`src/rtl/dffram_burst.sv`:
```
// dffram_burst: byte-addressable DFF RAM with an auto-incrementing pointer, registered reads and a multi-cycle FILL.
module dffram_burst #(
  parameter int WORD_BYTES = 4,
  parameter int DEPTH_WORDS = 32,
  localparam int NBYTES = WORD_BYTES * DEPTH_WORDS,
  localparam int AW = $clog2(NBYTES)
) (
  input  logic          clk,
  input  logic          rst_n,
  input  logic          ena,
  input  logic          cmd_valid,
  output logic          cmd_ready,
  input  logic [1:0]    cmd_op,
  input  logic [AW-1:0] cmd_arg,
  input  logic [7:0]    cmd_data,
  input  logic          auto_inc,
  output logic [7:0]    rd_data,
  output logic          rd_valid,
  output logic [AW-1:0] ptr,
  output logic          wrapped,
  output logic          busy
);
  localparam int LB = $clog2(WORD_BYTES);
  localparam logic S_IDLE = 1'b0;
  localparam logic S_FILL = 1'b1;
  localparam logic [1:0] OP_SET = 2'd0;
  localparam logic [1:0] OP_WR = 2'd1;
  localparam logic [1:0] OP_RD = 2'd2;
  localparam logic [1:0] OP_FILL = 2'd3;

  logic                      state;
  logic [7:0]                fill_val;
  logic [AW-1:0]             fill_cnt;
  logic [8*WORD_BYTES-1:0]   mem [DEPTH_WORDS];
  logic                      acc, filling, we, inc;
  logic [7:0]                wdata;
  logic [AW-LB-1:0]          word;
  logic [AW+2:0]             bit_ofs;

  assign cmd_ready = ena & (state == S_IDLE);
  assign busy = state == S_FILL;
  assign acc = cmd_valid & cmd_ready;
  assign filling = ena & busy;
  assign we = rst_n & (filling | (acc & (cmd_op == OP_WR)));
  assign inc = filling | (acc & auto_inc & ((cmd_op == OP_WR) | (cmd_op == OP_RD)));
  assign wdata = filling ? fill_val : cmd_data;
  assign word = ptr[AW-1:LB];
  assign bit_ofs = {ptr & AW'(WORD_BYTES - 1), 3'b000};

  // Storage is deliberately unreset; only the addressed byte lane is written.
  always_ff @(posedge clk)
    if (we) mem[word][bit_ofs +: 8] <= wdata;

  always_ff @(posedge clk) begin
    if (!rst_n) begin
      ptr <= '0;
      rd_data <= '0;
      rd_valid <= 1'b0;
      wrapped <= 1'b0;
      state <= S_IDLE;
      fill_val <= '0;
      fill_cnt <= '0;
    end else begin
      rd_valid <= acc & (cmd_op == OP_RD);
      if (acc & (cmd_op == OP_RD)) rd_data <= 8'(mem[word] >> bit_ofs);
      if (acc & (cmd_op == OP_SET)) begin
        ptr <= cmd_arg;
        wrapped <= 1'b0;
      end else if (inc) begin
        ptr <= ptr + AW'(1);
        if (ptr == '1) wrapped <= 1'b1;
      end
      if (acc & (cmd_op == OP_FILL)) begin
        state <= S_FILL;
        fill_val <= cmd_data;
        fill_cnt <= cmd_arg;
      end else if (filling) begin
        if (fill_cnt == '0) state <= S_IDLE;
        else fill_cnt <= fill_cnt - AW'(1);
      end
    end
  end
endmodule
```
`config.mk`:
```
export PLATFORM = asap7
export DESIGN_NAME = dffram_burst
export DESIGN_NICKNAME = d
export VERILOG_FILES = /design/src/rtl/dffram_burst.sv
export SDC_FILE = /design/constraint.sdc
export NUM_CORES = 1
export LEC_CHECK = 0
export ABC_CLOCK_PERIOD_IN_PS = 700
export BUFFER_PORTS_ARGS = -buffer_cell BUFx4_ASAP7_75t_R
export CAP_MARGIN = 20
export CORE_MARGIN = 2
export CORE_UTILIZATION = 40
export CORNER = BC
export DETAILED_ROUTE_END_ITERATION = 8
export PLACE_DENSITY = 0.62
export SLEW_MARGIN = 15
export SYNTH_ARGS = -nofsm -noshare
export SYNTH_HDL_FRONTEND = slang
export SYNTH_SLANG_ARGS = --single-unit
```
`constraint.sdc`:
```
# times in ps, capacitances in fF
create_clock -name clk -period 700 [get_ports clk]
set_input_delay 175 -clock clk [delete_from_list [all_inputs] [get_ports clk]]
set_output_delay 175 -clock clk [all_outputs]
set_load 1 [all_outputs]
```
==> results of run 1 <==
==> stage by stage <==
step                std cells  setup WS (ps)
floorplan                5926            312
global placement         5847            208
detailed placement       5847            204
CTS                      5948            264
global route             5948            237
finish                   5948            227
==> power groups by stage <==
| stage | registers, mW | logic, mW | clock network (mW) |
|---|---|---|---|
| after floorplan | 2.42 | 0.284 | 0 |
| after global placement | 2.42 | 0.328 | 0 |
| after detailed placement | 2.42 | 0.328 | 0 |
| after CTS | 2.34 | 0.329 | 2.19 |
| after global routing | 2.33 | 0.343 | 2.25 |
| final | 2.34 | 0.333 | 2.18 |
==> area by class of cell <==
type | instances | area (um2) | area share (%)
Multi-Input combinational cell | 3851 | 369 | 49.1
Sequential cell | 1062 | 310 | 41.2
Inverter | 450 | 19.8 | 2.63
Timing Repair Buffer | 88 | 9.16 | 1.22
Clock buffer | 92 | 31.2 | 4.15
Clock inverter | 9 | 0.904 | 0.120
Tap cell | 396 | 11.5 | 1.54
==> placed cells by master, fill, tap and decap left out, types with 3 or more instances in the layout <==
cell	n
NAND2x1	1267
DFFHQNx1	1059
OA21x2	795
INVx1	447
OA211x2	440
AO21x1	414
AND3x1	320
OR3x1	193
OR2x2	77
AND2x2	72
AND4x1	65
OAI21x1	60
BUFx24	58
NOR2x1	42
BUFx4	40
BUFx3	33
OR4x1	31
AO33x2	16
BUFx6f	15
AO222x2	14
BUFx4f	12
BUFx12	10
AO221x1	9
OA33x2	8
BUFx2	7
AOI21x1	6
INVx3	5
AO22x1	5
BUFx16f	5
NAND2x2	4
XNOR2x2	4
OA31x2	3
==> logic make-up after synthesis <==
kind of cell / after synthesis / share of synthesized area, %
XOR/XNOR: 6 / 0.130
AO/OA/AOI/OAI: 1773 / 25.0
flip-flops: 1062 / 41.7
buffers and inverters: 1013 / 8.48
AND/OR/NAND/NOR: 2072 / 24.7
==> path summary, 6_finish.rpt <==
| check | startpoint | endpoint | slack [ps] | cells past startpoint |
|---|---|---|---|---|
| max | flop | rd_data[0] | 227 | 8 |
| min | mem[27][13] | mem[27][13] | 45 | 2 |
| min reg2reg | mem[27][13] | mem[27][13] | 45 | 2 |
| max reg2reg | flop | rd_data[0] | 227 | 8 |
==> sequential cells by signal (all words and copies together), names as in the netlist, named ones only <==
register  count
rd_data       8
mem        1024
fill_cnt      7
wrapped       1
busy          1
rd_valid      1
ptr           7
fill_val      8
==> synth_stat cells, drive strengths merged (9+ instances only) <==
master / number / area, um2
NAND2: 1271 / 111
DFFHQN: 1062 / 310
OA21: 795 / 81.1
BUF: 563 / 43.2
INV: 450 / 19.7
OA211: 440 / 51.3
AO21: 414 / 36.2
AND3: 320 / 28.0
OR3: 193 / 16.9
OR2: 77 / 6.74
AND2: 72 / 6.30
AND4: 65 / 6.63
OAI21: 60 / 7.00
NOR2: 42 / 3.67
OR4: 31 / 3.16
AO33: 16 / 2.33
AO222: 14 / 2.45
AO221: 9 / 1.31
==> critical path, stage by stage (launching register included) <==
cell and delay (ps):
DFFHQNx3 68, BUFx6f 34, BUFx6f 58, OA211x2 63, OR3x1 25, AND3x1 15, OR3x1 28, AO22x1 24
OA21x2 17
==> metal layers <==
metal  part of all wire, %  wire length, um
M7                       0                0
M6                    0.14               25
M5                     1.4              251
M4                      10             1920
M3                      48             8820
M2                      40             7420
==> results, run 1 <==
- The flow ran to the end, but the final reports show violations.
- The final reports fail on max-slew violations.
- VDD sags by at most 3.25 mV.
- Setup repair after global routing left no endpoint under its margin.
- The global routing usage summed across all routing layers is 9.52%.
- Among all flip-flop cells after synthesis, the most frequent one is DFFHQNx1.
- Detailed routing inserted a total of 51100 vias.
- The floorplan step defined a die boundary enclosing 0.00222 mm2.
- For this run, the number of Yosys warnings is 1.
- The first TritonRoute pass finished after 5 iterations.
- Counting every net in the synthesized netlist gives 5948.
- The final period demand of the worst path is 473 ps.
- The initial cell density of the core is 40.5%.
- The global-route wire length before repair is 26.5 mm.
- Once detailed placement completed, the half-perimeter wirelength came to 11.0 mm.
- The share of the cycle needed by the critical path after routing is 67.6%.
- The number of post-CTS setup repair buffers is 0.
- The setup path with the least slack is of type reg -> reg.
- In the final design database the tool counted 5531 nets.
- The total congestion overflow is 0.
- The number of hold violations in the final report was 0.
- Synthesis instantiated 33 different standard cells from the library.
- The number of storage elements in the synthesis netlist is 1062.
- The M2 track demand over resource is 23.4%.
- The number of buffers created by CTS is 56.
- Cells fill 41.0% of the core in the end.
- The final design area excluding fillers is 752 um2.
- After clock tree synthesis, the repair step resized 0 gates.
- The mean instance size in the synthesized netlist is 0.125 um2.
- The final routed wire length divided by cell count is 3.10 um.
- Setup violations remaining at the end of the flow were counted as 0.
- After floorplanning, the core was sized to cover 0.00183 mm2.
- The count of standard-cell rows is 158.
- The minimum hold slack is 44.8 ps.
- The CTS H-tree depth is 2.
- Summing all placed instances gives a cell area of 719 um2.
- The gate count after technology mapping is 5926.
- STA puts the critical path data required time at 774 ps.
- STA puts the critical path data arrival time at 547 ps.
- The max-slew violation count is 87.
- For this design, the CTS-stage hold fixing added 0 buffers.
- Setup total negative slack on the finished layout was measured at 0 ps.
- The number of inserted filler cells in the final layout is 8588.
- Clock-pin slew was measured on the worst setup and hold paths at 15 ps.
- The die is 47.1 um tall.
- The switching power is 1.04 mW.
- The worst setup skew after layout is 10.4 ps.
- The global routing's busiest layer is M2.
- Internal power comes to 3.81 mW.
- Entering global routing, the biggest net connects 135 pins.
- Wires add up to 18.4 mm.
- The transition time of the tightest slew-check pin is 416 ps.
- Compared with the post-synthesis result, the final layout area differs by 1.31%.
- The count of clock tree sinks is 1062.
- The maximum buffer depth of the clock tree is 3.
- The cell area that synthesis handed to floorplanning was 742 um2.
- The final weighted congestion of routability-driven global placement is 0.572.
- In the routed layout, each cell is associated on average with a via count of 8.58.
- Of the synthesized area, sequential elements account for 41.7%.
- The count of antenna-violating nets left after detailed routing is 0.
- The die is 47.1 um wide.
- Dividing total power by cell area gives a power density of 6450 mW/mm2.
- TritonCTS built the clock tree.
- The design draws 4.85 mW.
- Input and output buffers added on the ports amount to 40.
- In this run the worst hold path is classified as reg -> reg.
- The kind of capture point of the worst setup path is a flop.
- After synthesis, the share of flip-flops with an asynchronous set or reset is 0%.
- The largest driver fanout on the critical path is 116.
- In the final layout, the share of cells above drive strength 1 is 29.4%.
- Global routing consumed, on the M3 layer, 19.0% of the routing resources.
- The clock reaches the later pin of the worst-skew pair after 83 ps.
- The cell at the root of the clock tree is BUFx16f.
- After the first detailed-routing iteration, the DRC count stood at 1286.
- Derived from the worst setup path, the maximum achievable clock frequency is 2110 MHz.
- The sequential fraction of design power is 48.2%.
- The post-route DRC violation count is 0.
- The top-level I/O count is 41.
- The share of total power in the clock network is 44.9%.
- The net switching share of the total power is 21.5%.
- Max-cap violations in this run came to 0.
- Global routing used 2.70% of the available M4 tracks.
- The repair_antennas step left the layout with diodes totalling 0.
- The cell leakage power is 560 nW.
- The worst setup path is launched from a flop.
- The worst pin sits at a relative slew slack of -30.0%.
- The number of global-route vias before repair is 42900.
- Combinational cells account for 6.9% of the total power.
No activity file was read; power rests on OpenSTA's default activity.
==> inputs of run 2 (changes only) <==
--- a/config.mk
+++ b/config.mk
@@ -5,14 +5,15 @@
 export SDC_FILE = /design/constraint.sdc
 export NUM_CORES = 1
 export LEC_CHECK = 0
-export ABC_CLOCK_PERIOD_IN_PS = 700
+export ABC_AREA = 1
+export ABC_CLOCK_PERIOD_IN_PS = 410
 export BUFFER_PORTS_ARGS = -buffer_cell BUFx4_ASAP7_75t_R
 export CAP_MARGIN = 20
 export CORE_MARGIN = 2
 export CORE_UTILIZATION = 40
 export CORNER = BC
 export DETAILED_ROUTE_END_ITERATION = 8
-export PLACE_DENSITY = 0.62
+export PLACE_DENSITY = 0.64
 export SLEW_MARGIN = 15
 export SYNTH_ARGS = -nofsm -noshare
 export SYNTH_HDL_FRONTEND = slang
==> constraint.sdc (replaced) <==
# times in ps, capacitances in fF
create_clock -name clk -period 410 [get_ports clk]
set_input_delay 102.5 -clock clk [delete_from_list [all_inputs] [get_ports clk]]
set_output_delay 102.5 -clock clk [all_outputs]
set_load 1 [all_outputs]
==> run 2 against run 1 <==
  * The flow now finishes without violations
  * Sequential share of layout area shrank 3.2 points
  * Routed wire length rose by 0.89%
  * Sequential power up 71%
  * Synthesized cell count up 5.5%
  * Critical endpoint is now ptr[4]
  * Largest power group unchanged
==> results, run 2 <==
- The flip-flop count of the largest register after layout is 1024 (unchanged).
- The count of standard-cell rows is 164 (was 158).
- The register ranked first by flip-flop count is mem (unchanged).
- The signed area change from the synthesized netlist to the final layout is 3.14% (was 1.31%).
- The dominant synthesized flop cell is DFFHQNx1 (unchanged).
- The post-cts repair resize count is 0 (unchanged).
- The largest driver fanout on the critical path is 20 (was 116).
- The net count after synthesis is 6272 (was 5948).
- The maximum buffer depth of the clock tree is 3 (unchanged).
- The mean instance size in the synthesized netlist came to 0.126 um2 (was 0.125 um2).
- The final worst slack is 56.9 ps (was 227 ps).
- The power density normalized to cell area is 10200 mW/mm2 (was 6450 mW/mm2).
- The post-DP HPWL came to 12.6 mm (was 11.0 mm).
- The number of inserted filler cells in the final layout came to 9435 (was 8588).
- The area enclosed by the die boundary is 0.00235 mm2 (was 0.00222 mm2).
- Most frequent cells in the layout: 1058 x DFFHQNx1, 940 x OA21x2, 753 x NAND2x1 (was 1267 x NAND2x1, 1059 x DFFHQNx1, 795 x OA21x2).
- Setup repair after global routing missed its margin: false (unchanged).
- The antenna diode count is 0 (unchanged).
- The count of placed standard cells in the final layout, fillers left out came to 6459 (was 5948).
- The count of antenna-violating nets left after detailed routing was 0 (unchanged).
- The number of global-route vias before repair came to 46200 (was 42900).
- The number of distinct library cells after synthesis is 38 (was 33).
- The cell area after technology mapping came to 790 um2 (was 742 um2).
- The average via count per standard cell was 8.21 (was 8.58).
- The area after detailed placement is 784 um2 (was 719 um2).
- The overall via count from detail_route is 53100 (was 51100).
- The transition time of the tightest slew-check pin is 227 ps (was 416 ps).
- The portion of the post-synthesis area used by sequential elements came to 39.2% (was 41.7%).
- The number of hold-repair buffers added at the cts stage came to 0 (unchanged).
- The worst min-delay path category is in -> reg (was reg -> reg).
- The global-route wire length before repair is 27.6 mm (was 26.5 mm).
- The timing-limited maximum frequency is 2830 MHz.
- The worst setup skew after layout is 11.0 ps (was 10.4 ps).
- The worst setup path category is reg -> out (was reg -> reg).
- The worst slew margin relative to its limit came to 29.1% (was -30.0%).
- The worst-case setup slack after placement is 51.3 ps (was 204 ps).
- The number of nets in the final layout was 6027 (was 5531).
- The commonest non-fill, non-tap cell in the layout is DFFHQNx1 (was NAND2x1).
- The count of clock tree sinks is 1062 (unchanged).
- The final design area excluding fillers is 815 um2 (was 752 um2).
- The cell at the root of the clock tree is BUFx16f (unchanged).
- The core region area is 0.00197 mm2 (was 0.00183 mm2).
- The number of storage elements in the synthesis netlist came to 1062 (unchanged).
- The initial cell density of the core was 40.2% (was 40.5%).
- The critical path data arrival time is 251 ps (was 547 ps).
- The worst IR drop on VDD came to 7.37 mV (was 3.25 mV).
- The most frequent cell after synthesis was DFFHQNx1 (was NAND2x1).
- The fraction of layout cells with a size suffix above 1 is 24.5% (was 29.4%).
- Leading cell types by total area after synthesis: DFFHQNx1 39%, OA21x2 12%, AOI21x1 9.7%, NAND2x1 8.3%, AO21x1 7.2% (was DFFHQNx1 42%, NAND2x1 15%, OA21x2 11%, OA211x2 6.9%, AO21x1 4.9%).
- The global routing usage summed across all routing layers is 9.31% (was 9.52%).
- Leading post-synthesis cells by instance count: 1062 x DFFHQNx1, 940 x OA21x2, 753 x NAND2x1 (was 1267 x NAND2x1, 1062 x DFFHQNx1, 795 x OA21x2).
- Outcome: finished clean (was finished, violations left).
- The final setup violation count is 0 (unchanged).
- Of the available clock period, the critical path in the final layout requires 86.1%.
- The DRC violation total after the first TritonRoute iteration is 1056 (was 1286).
- The pin count of the biggest net entering global routing came to 68 (was 135).
- The kind of start point of the critical path is a flop (unchanged).
- The number of buffers created by CTS is 55 (was 56).
- The cell total after placement is 6359 (was 5847).
- The total number of yosys warnings is 1 (unchanged).
- The clock period could shrink to 353 ps.
- The TritonCTS clock tree is built (unchanged).
- The final routed wirelength across all metal layers is 18.6 mm (was 18.4 mm).
- The number of maximum-capacitance constraint violations is 0 (unchanged).
- The fraction of registers with async set or reset after synthesis is 0% (unchanged).
- The clock network latency to the later pin of the worst-skew pair is 79 ps (was 83 ps).
- The top-level I/O count is 41 (unchanged).
- The max-slew violation count is 0 (was 87).
- The clock slew at the register clock pins of the worst setup and hold paths is 18 ps (was 15 ps).
- The quantity of I/O buffers inserted on ports came to 40 (unchanged).
- The final weighted congestion of routability-driven global placement was 0.589 (was 0.572).
- The total congestion overflow is 0 (unchanged).
- The final routed wire length divided by cell count is 2.88 um (was 3.10 um).
- The post-route DRC violation count is 0 (unchanged).
- The share of Yosys cell area claimed by the top area cell type was 39.2% (was 41.7%).
- The gate count after technology mapping is 6250 (was 5926).
- The data required time at the worst endpoint came to 308 ps (was 774 ps).
- The kind of capture point of the worst setup path is an output pin (was flop).
- The number of post-CTS setup repair buffers is 0 (unchanged).
- The die outline width is 48.4 um (was 47.1 um).
- Registers with the highest flip-flop counts: mem (1024), fill_val (8), rd_data (8) (unchanged).
- The number of hold violations in the final report is 0 (unchanged).
- The total power draw is 8.34 mW (was 4.85 mW).
- The number of search-and-repair iterations in the first detailed-routing pass is 4 (was 5).
- The CTS H-tree depth is 2 (unchanged).
- The cell leakage power is 606 nW (was 560 nW).
- The dominant cell type by area after synthesis is DFFHQNx1 (unchanged).
- The final-layout setup total negative slack is 0 ps (unchanged).
- The die outline height was 48.4 um (was 47.1 um).
==> run 2: changes by cell type after synthesis, moves of 145 or more <==
cell | previous run | this run
OA21x2 | 795 | 940
AOI21x1 | 6 | 656
OR3x1 | 193 | 1
OA211x2 | 440 | 11
AND3x1 | 320 | 24
AO21x1 | 414 | 652
NOR2x1 | 42 | 502
OAI21x1 | 60 | 279
NAND2x1 | 1267 | 753
==> run 2: routing by layer <==
layer	global-route usage, %	wire, um	share of wire, %
M2	23.2	7690	41
M3	18.9	9010	48
M4	1.81	1620	8.7
M5	1.04	273	1.5
M6	0	11	0.059
M7	0	0	0
==> run 2: power by group <==
| part | switching [mW] | total (mW) | internal, mW |
|---|---|---|---|
| Clock | 1.45 | 3.63 | 2.19 |
| Combinational | 0.449 | 0.707 | 0.258 |
| Sequential | 0.0306 | 4.00 | 3.97 |
| Total | 1.93 | 8.34 | 6.41 |
==> run 2: critical path: stages, from the launching register on <==
cell	delay [ps]
DFFHQNx1	66
INVx1	61
BUFx4	40
==> run 2: worst paths after layout <==
| kind | cells past startpoint | slack (ps) | startpoint | endpoint |
|---|---|---|---|---|
| max | 2 | 57 | ptr[4] | ptr[4] |
| min | 3 | 42 | cmd_arg[4] | fill_cnt[4] |
| max reg2reg | 12 | 65 | flop | rd_data[1] |
| min reg2reg | 1 | 43 | fill_cnt[1] | fill_cnt[1] |
==> run 2: logic make-up after synthesis <==
group	after synthesis	share of synthesized area [%]
AO/OA/AOI/OAI	2643	35.3
AND/OR/NAND/NOR	1466	16.9
buffers and inverters	1077	8.57
flip-flops	1062	39.2
XOR/XNOR	2	0.0406
==> run 2: metrics by stage <==
step / utilization, % / hold slack (ps)
floorplan: - / 40.2
global placement: 39.9 / 42.4
detailed placement: 39.9 / 42.6
CTS: 41.5 / 28.7
global route: 41.5 / 35.1
finish: 41.5 / 41.6
==> run 2: area by class of cell <==
type                    instances  area (um2)  area share (%)
clock inverters                11        1.33           0.163
well taps                     411        12.0            1.47
repair buffers                249        25.7            3.16
multi-input cells            4111         413            50.6
inverters                     526        23.5            2.88
clock buffers                  89        29.9            3.67
flip-flops and latches       1062         310            38.0
==> inputs of run 3 (changes only) <==
--- a/config.mk
+++ b/config.mk
@@ -10,10 +10,10 @@
 export BUFFER_PORTS_ARGS = -buffer_cell BUFx4_ASAP7_75t_R
 export CAP_MARGIN = 20
 export CORE_MARGIN = 2
-export CORE_UTILIZATION = 40
+export CORE_UTILIZATION = 57
 export CORNER = BC
 export DETAILED_ROUTE_END_ITERATION = 8
-export PLACE_DENSITY = 0.64
+export PLACE_DENSITY = 0.83
 export SLEW_MARGIN = 15
 export SYNTH_ARGS = -nofsm -noshare
 export SYNTH_HDL_FRONTEND = slang
==> run 3 against run 2 <==
  * Power decreased by 6.6%
  * Maximum frequency fell by 5.1%
  * Clock skew grew 1.1 ps
  * Clock power decreased by 15%
  * Sequential share of layout area is 0.42 points higher
  * Setup slack worse by 19 ps
  * Sequential power about the same
  * Critical path depth grew 8
  * Count of clock-buffer cells in the layout shrank 7
  * Combinational power up 2%
  * Via count up 1.4%
  * Critical endpoint is now rd_data[7]
  * Largest power group unchanged
==> results, run 3 (synthesized netlist as in run 2, its figures left out) <==
- Outcome: finished clean (unchanged).
- The fraction of layout cells with a size suffix above 1 is 24.1% (was 24.5%).
- The global routing usage summed across all routing layers is 12.0% (was 9.31%).
- The DRC violation total after the first TritonRoute iteration is 1076 (was 1056).
- The count of clock tree sinks is 1062 (unchanged).
- The antenna diode count is 0 (unchanged).
- The number of hold-repair buffers added at the cts stage is 0 (unchanged).
- The commonest non-fill, non-tap cell in the layout is DFFHQNx1 (unchanged).
- The global-route wire length before repair is 26.5 mm (was 27.6 mm).
- The final routed wirelength across all metal layers is 17.7 mm (was 18.6 mm).
- The quantity of I/O buffers inserted on ports is 40 (unchanged).
- The worst setup skew after layout is 12.1 ps (was 11.0 ps).
- The final-layout setup total negative slack came to 0 ps (unchanged).
- The final worst slack is 37.9 ps (was 56.9 ps).
- The area of the multi-input gates is 413 um2 (unchanged).
- The number of search-and-repair iterations in the first detailed-routing pass is 6 (was 4).
- The post-DP HPWL is 11.7 mm (was 12.6 mm).
- The final period demand of the worst path is 372 ps (was 353 ps).
- The sequential standard cell area is 310 um2 (unchanged).
- The data required time at the worst endpoint came to 480 ps (was 308 ps).
- The die outline width is 41.2 um (was 48.4 um).
- The worst hold path stage count was 3 (unchanged).
- The worst reg2reg path endpoint is rd_data[7] (was rd_data[1]).
- The post-cts repair resize count came to 0 (unchanged).
- The worst min-delay path category is in -> reg (unchanged).
- The CTS H-tree depth was 2 (unchanged).
- The worst IR drop on VDD is 4.65 mV (was 7.37 mV).
- The top-level I/O count is 41 (unchanged).
- The area enclosed by the die boundary was 0.00170 mm2 (was 0.00235 mm2).
- The timing-limited maximum frequency is 2690 MHz (was 2830 MHz).
- The number of global-route vias before repair is 47100 (was 46200).
- The number of nets in the final layout is 5993 (was 6027).
- The final design area excluding fillers is 806 um2 (was 815 um2).
- The number of maximum-capacitance constraint violations came to 0 (unchanged).
- The count of placed standard cells in the final layout, fillers left out came to 6357 (was 6459).
- The worst slew margin relative to its limit was 14.6% (was 29.1%).
- The final weighted congestion of routability-driven global placement is 0.595 (was 0.589).
- The max-slew violation count came to 0 (unchanged).
- The worst-case setup slack after placement was 44.2 ps (was 51.3 ps).
- The clock slew at the register clock pins of the worst setup and hold paths is 16 ps (was 18 ps).
- The total congestion overflow is 0 (unchanged).
- The register ranked first by flip-flop count is mem (unchanged).
- The signed area change from the synthesized netlist to the final layout is 2.01% (was 3.14%).
- The hold path endpoint is fill_cnt[4] (unchanged).
- The TritonCTS clock tree is built (unchanged).
- The power density normalized to cell area is 9660 mW/mm2 (was 10200 mW/mm2).
- The slack of the worst reg-to-reg path is 38 ps (was 65 ps).
- The cell at the root of the clock tree is BUFx8 (was BUFx16f).
- The largest driver fanout on the critical path is 123 (was 20).
- The worst setup path category is reg -> reg (was reg -> out).
- The average via count per standard cell came to 8.46 (was 8.21).
- The number of buffers created by CTS is 53 (was 55).
- The critical path data arrival time is 442 ps (was 251 ps).
- The kind of capture point of the worst setup path is a flop (was output pin).
- The cell total after placement came to 6258 (was 6359).
- The number of post-CTS setup repair buffers is 0 (unchanged).
- The final routed wire length divided by cell count came to 2.79 um (was 2.88 um).
- Most frequent cells in the layout: 1058 x DFFHQNx1, 940 x OA21x2, 753 x NAND2x1 (unchanged).
- The die outline height is 41.2 um (was 48.4 um).
- The share of the cycle needed by the critical path after routing is 90.7% (was 86.1%).
- The maximum buffer depth of the clock tree is 3 (unchanged).
- The transition time of the tightest slew-check pin is 273 ps (was 227 ps).
- The flip-flop count of the largest register after layout is 1024 (unchanged).
- The count of standard-cell rows came to 137 (was 164).
- The final core utilization is 58.7% (was 41.5%).
- Setup repair after global routing missed its margin: false (unchanged).
- The core region area is 0.00137 mm2 (was 0.00197 mm2).
- The minimum hold slack came to 35.9 ps (was 41.6 ps).
- The area after detailed placement is 780 um2 (was 784 um2).
- The clock network latency to the later pin of the worst-skew pair was 88 ps (was 79 ps).
- Registers with the highest flip-flop counts: mem (1024), fill_val (8), rd_data (8) (unchanged).
- The number of inserted filler cells in the final layout is 6572 (was 9435).
- The initial cell density of the core is 57.5% (was 40.2%).
- The final setup violation count is 0 (unchanged).
- The depth of the worst register-to-register path is 10 (was 12).
- The total power draw is 7.79 mW (was 8.34 mW).
- The cell leakage power was 597 nW (was 606 nW).
- The kind of start point of the critical path is a flop (unchanged).
- The number of hold violations in the final report is 0 (unchanged).
- The startpoint of the tightest hold check path is cmd_arg[4] (unchanged).
- The count of antenna-violating nets left after detailed routing came to 0 (unchanged).
- The post-route DRC violation count is 0 (unchanged).
- The pin count of the biggest net entering global routing is 128 (was 68).
- The overall via count from detail_route was 53800 (was 53100).
## run 3: cell types whose count changed in the layout (fill, tap and decap cells not counted), moves of 4 or more
cell     previous run  this run
BUFx4f              9         5
BUFx3             151       112
BUFx6f             58        62
BUFx24             55         9
BUFx2               9         5
BUFx8               0         5
BUFx16f             5        48
## run 3: cell type report
class | count | area share (%)
clock buffer | 82 | 2.84
multi-input combinational | 4111 | 51.2
timing repair buffer | 217 | 3.01
tap | 343 | 1.24
inverter | 526 | 2.91
clock inverter | 16 | 0.376
sequential | 1062 | 38.4
## run 3: how the worst max path moves through the flow
stage,endpoint,start,slack (ps),cells past startpoint
6_report,rd_data[7],flop,38,10
4_1_cts,ptr[4],ptr[4],62,2
2_1_floorplan,mem[15][0],ena,125,11
3_5_place_dp,mem[26][18],ena,44,10
5_1_grt,rd_data[3],flop,41,11
3_3_place_gp,mem[26][23],ena,46,10
## run 3: critical path, stage by stage, from the launching register on
cell and delay, ps:
DFFHQNx3 76, BUFx24 36, BUFx24 22, AND2x2 50, OAI22x1 11, OAI21x1 9, OAI21x1 15, OAI21x1 13
NOR2x1 12, NOR2x1 11, AOI21x1 9
## run 3: power breakdown
group	internal (mW)	switching, mW
sequential	3.97	0.0296
clock	1.63	1.45
combinational	0.266	0.452
## run 3: metal layers
metal | wire, um | part of all wire (%) | global-route usage (%)
M7 | 0 | 0 | 0
M2 | 6210 | 35 | 28.8
M6 | 60 | 0.34 | 0.303
M3 | 8680 | 49 | 24.8
M5 | 338 | 1.9 | 1.62
M4 | 2440 | 14 | 2.92
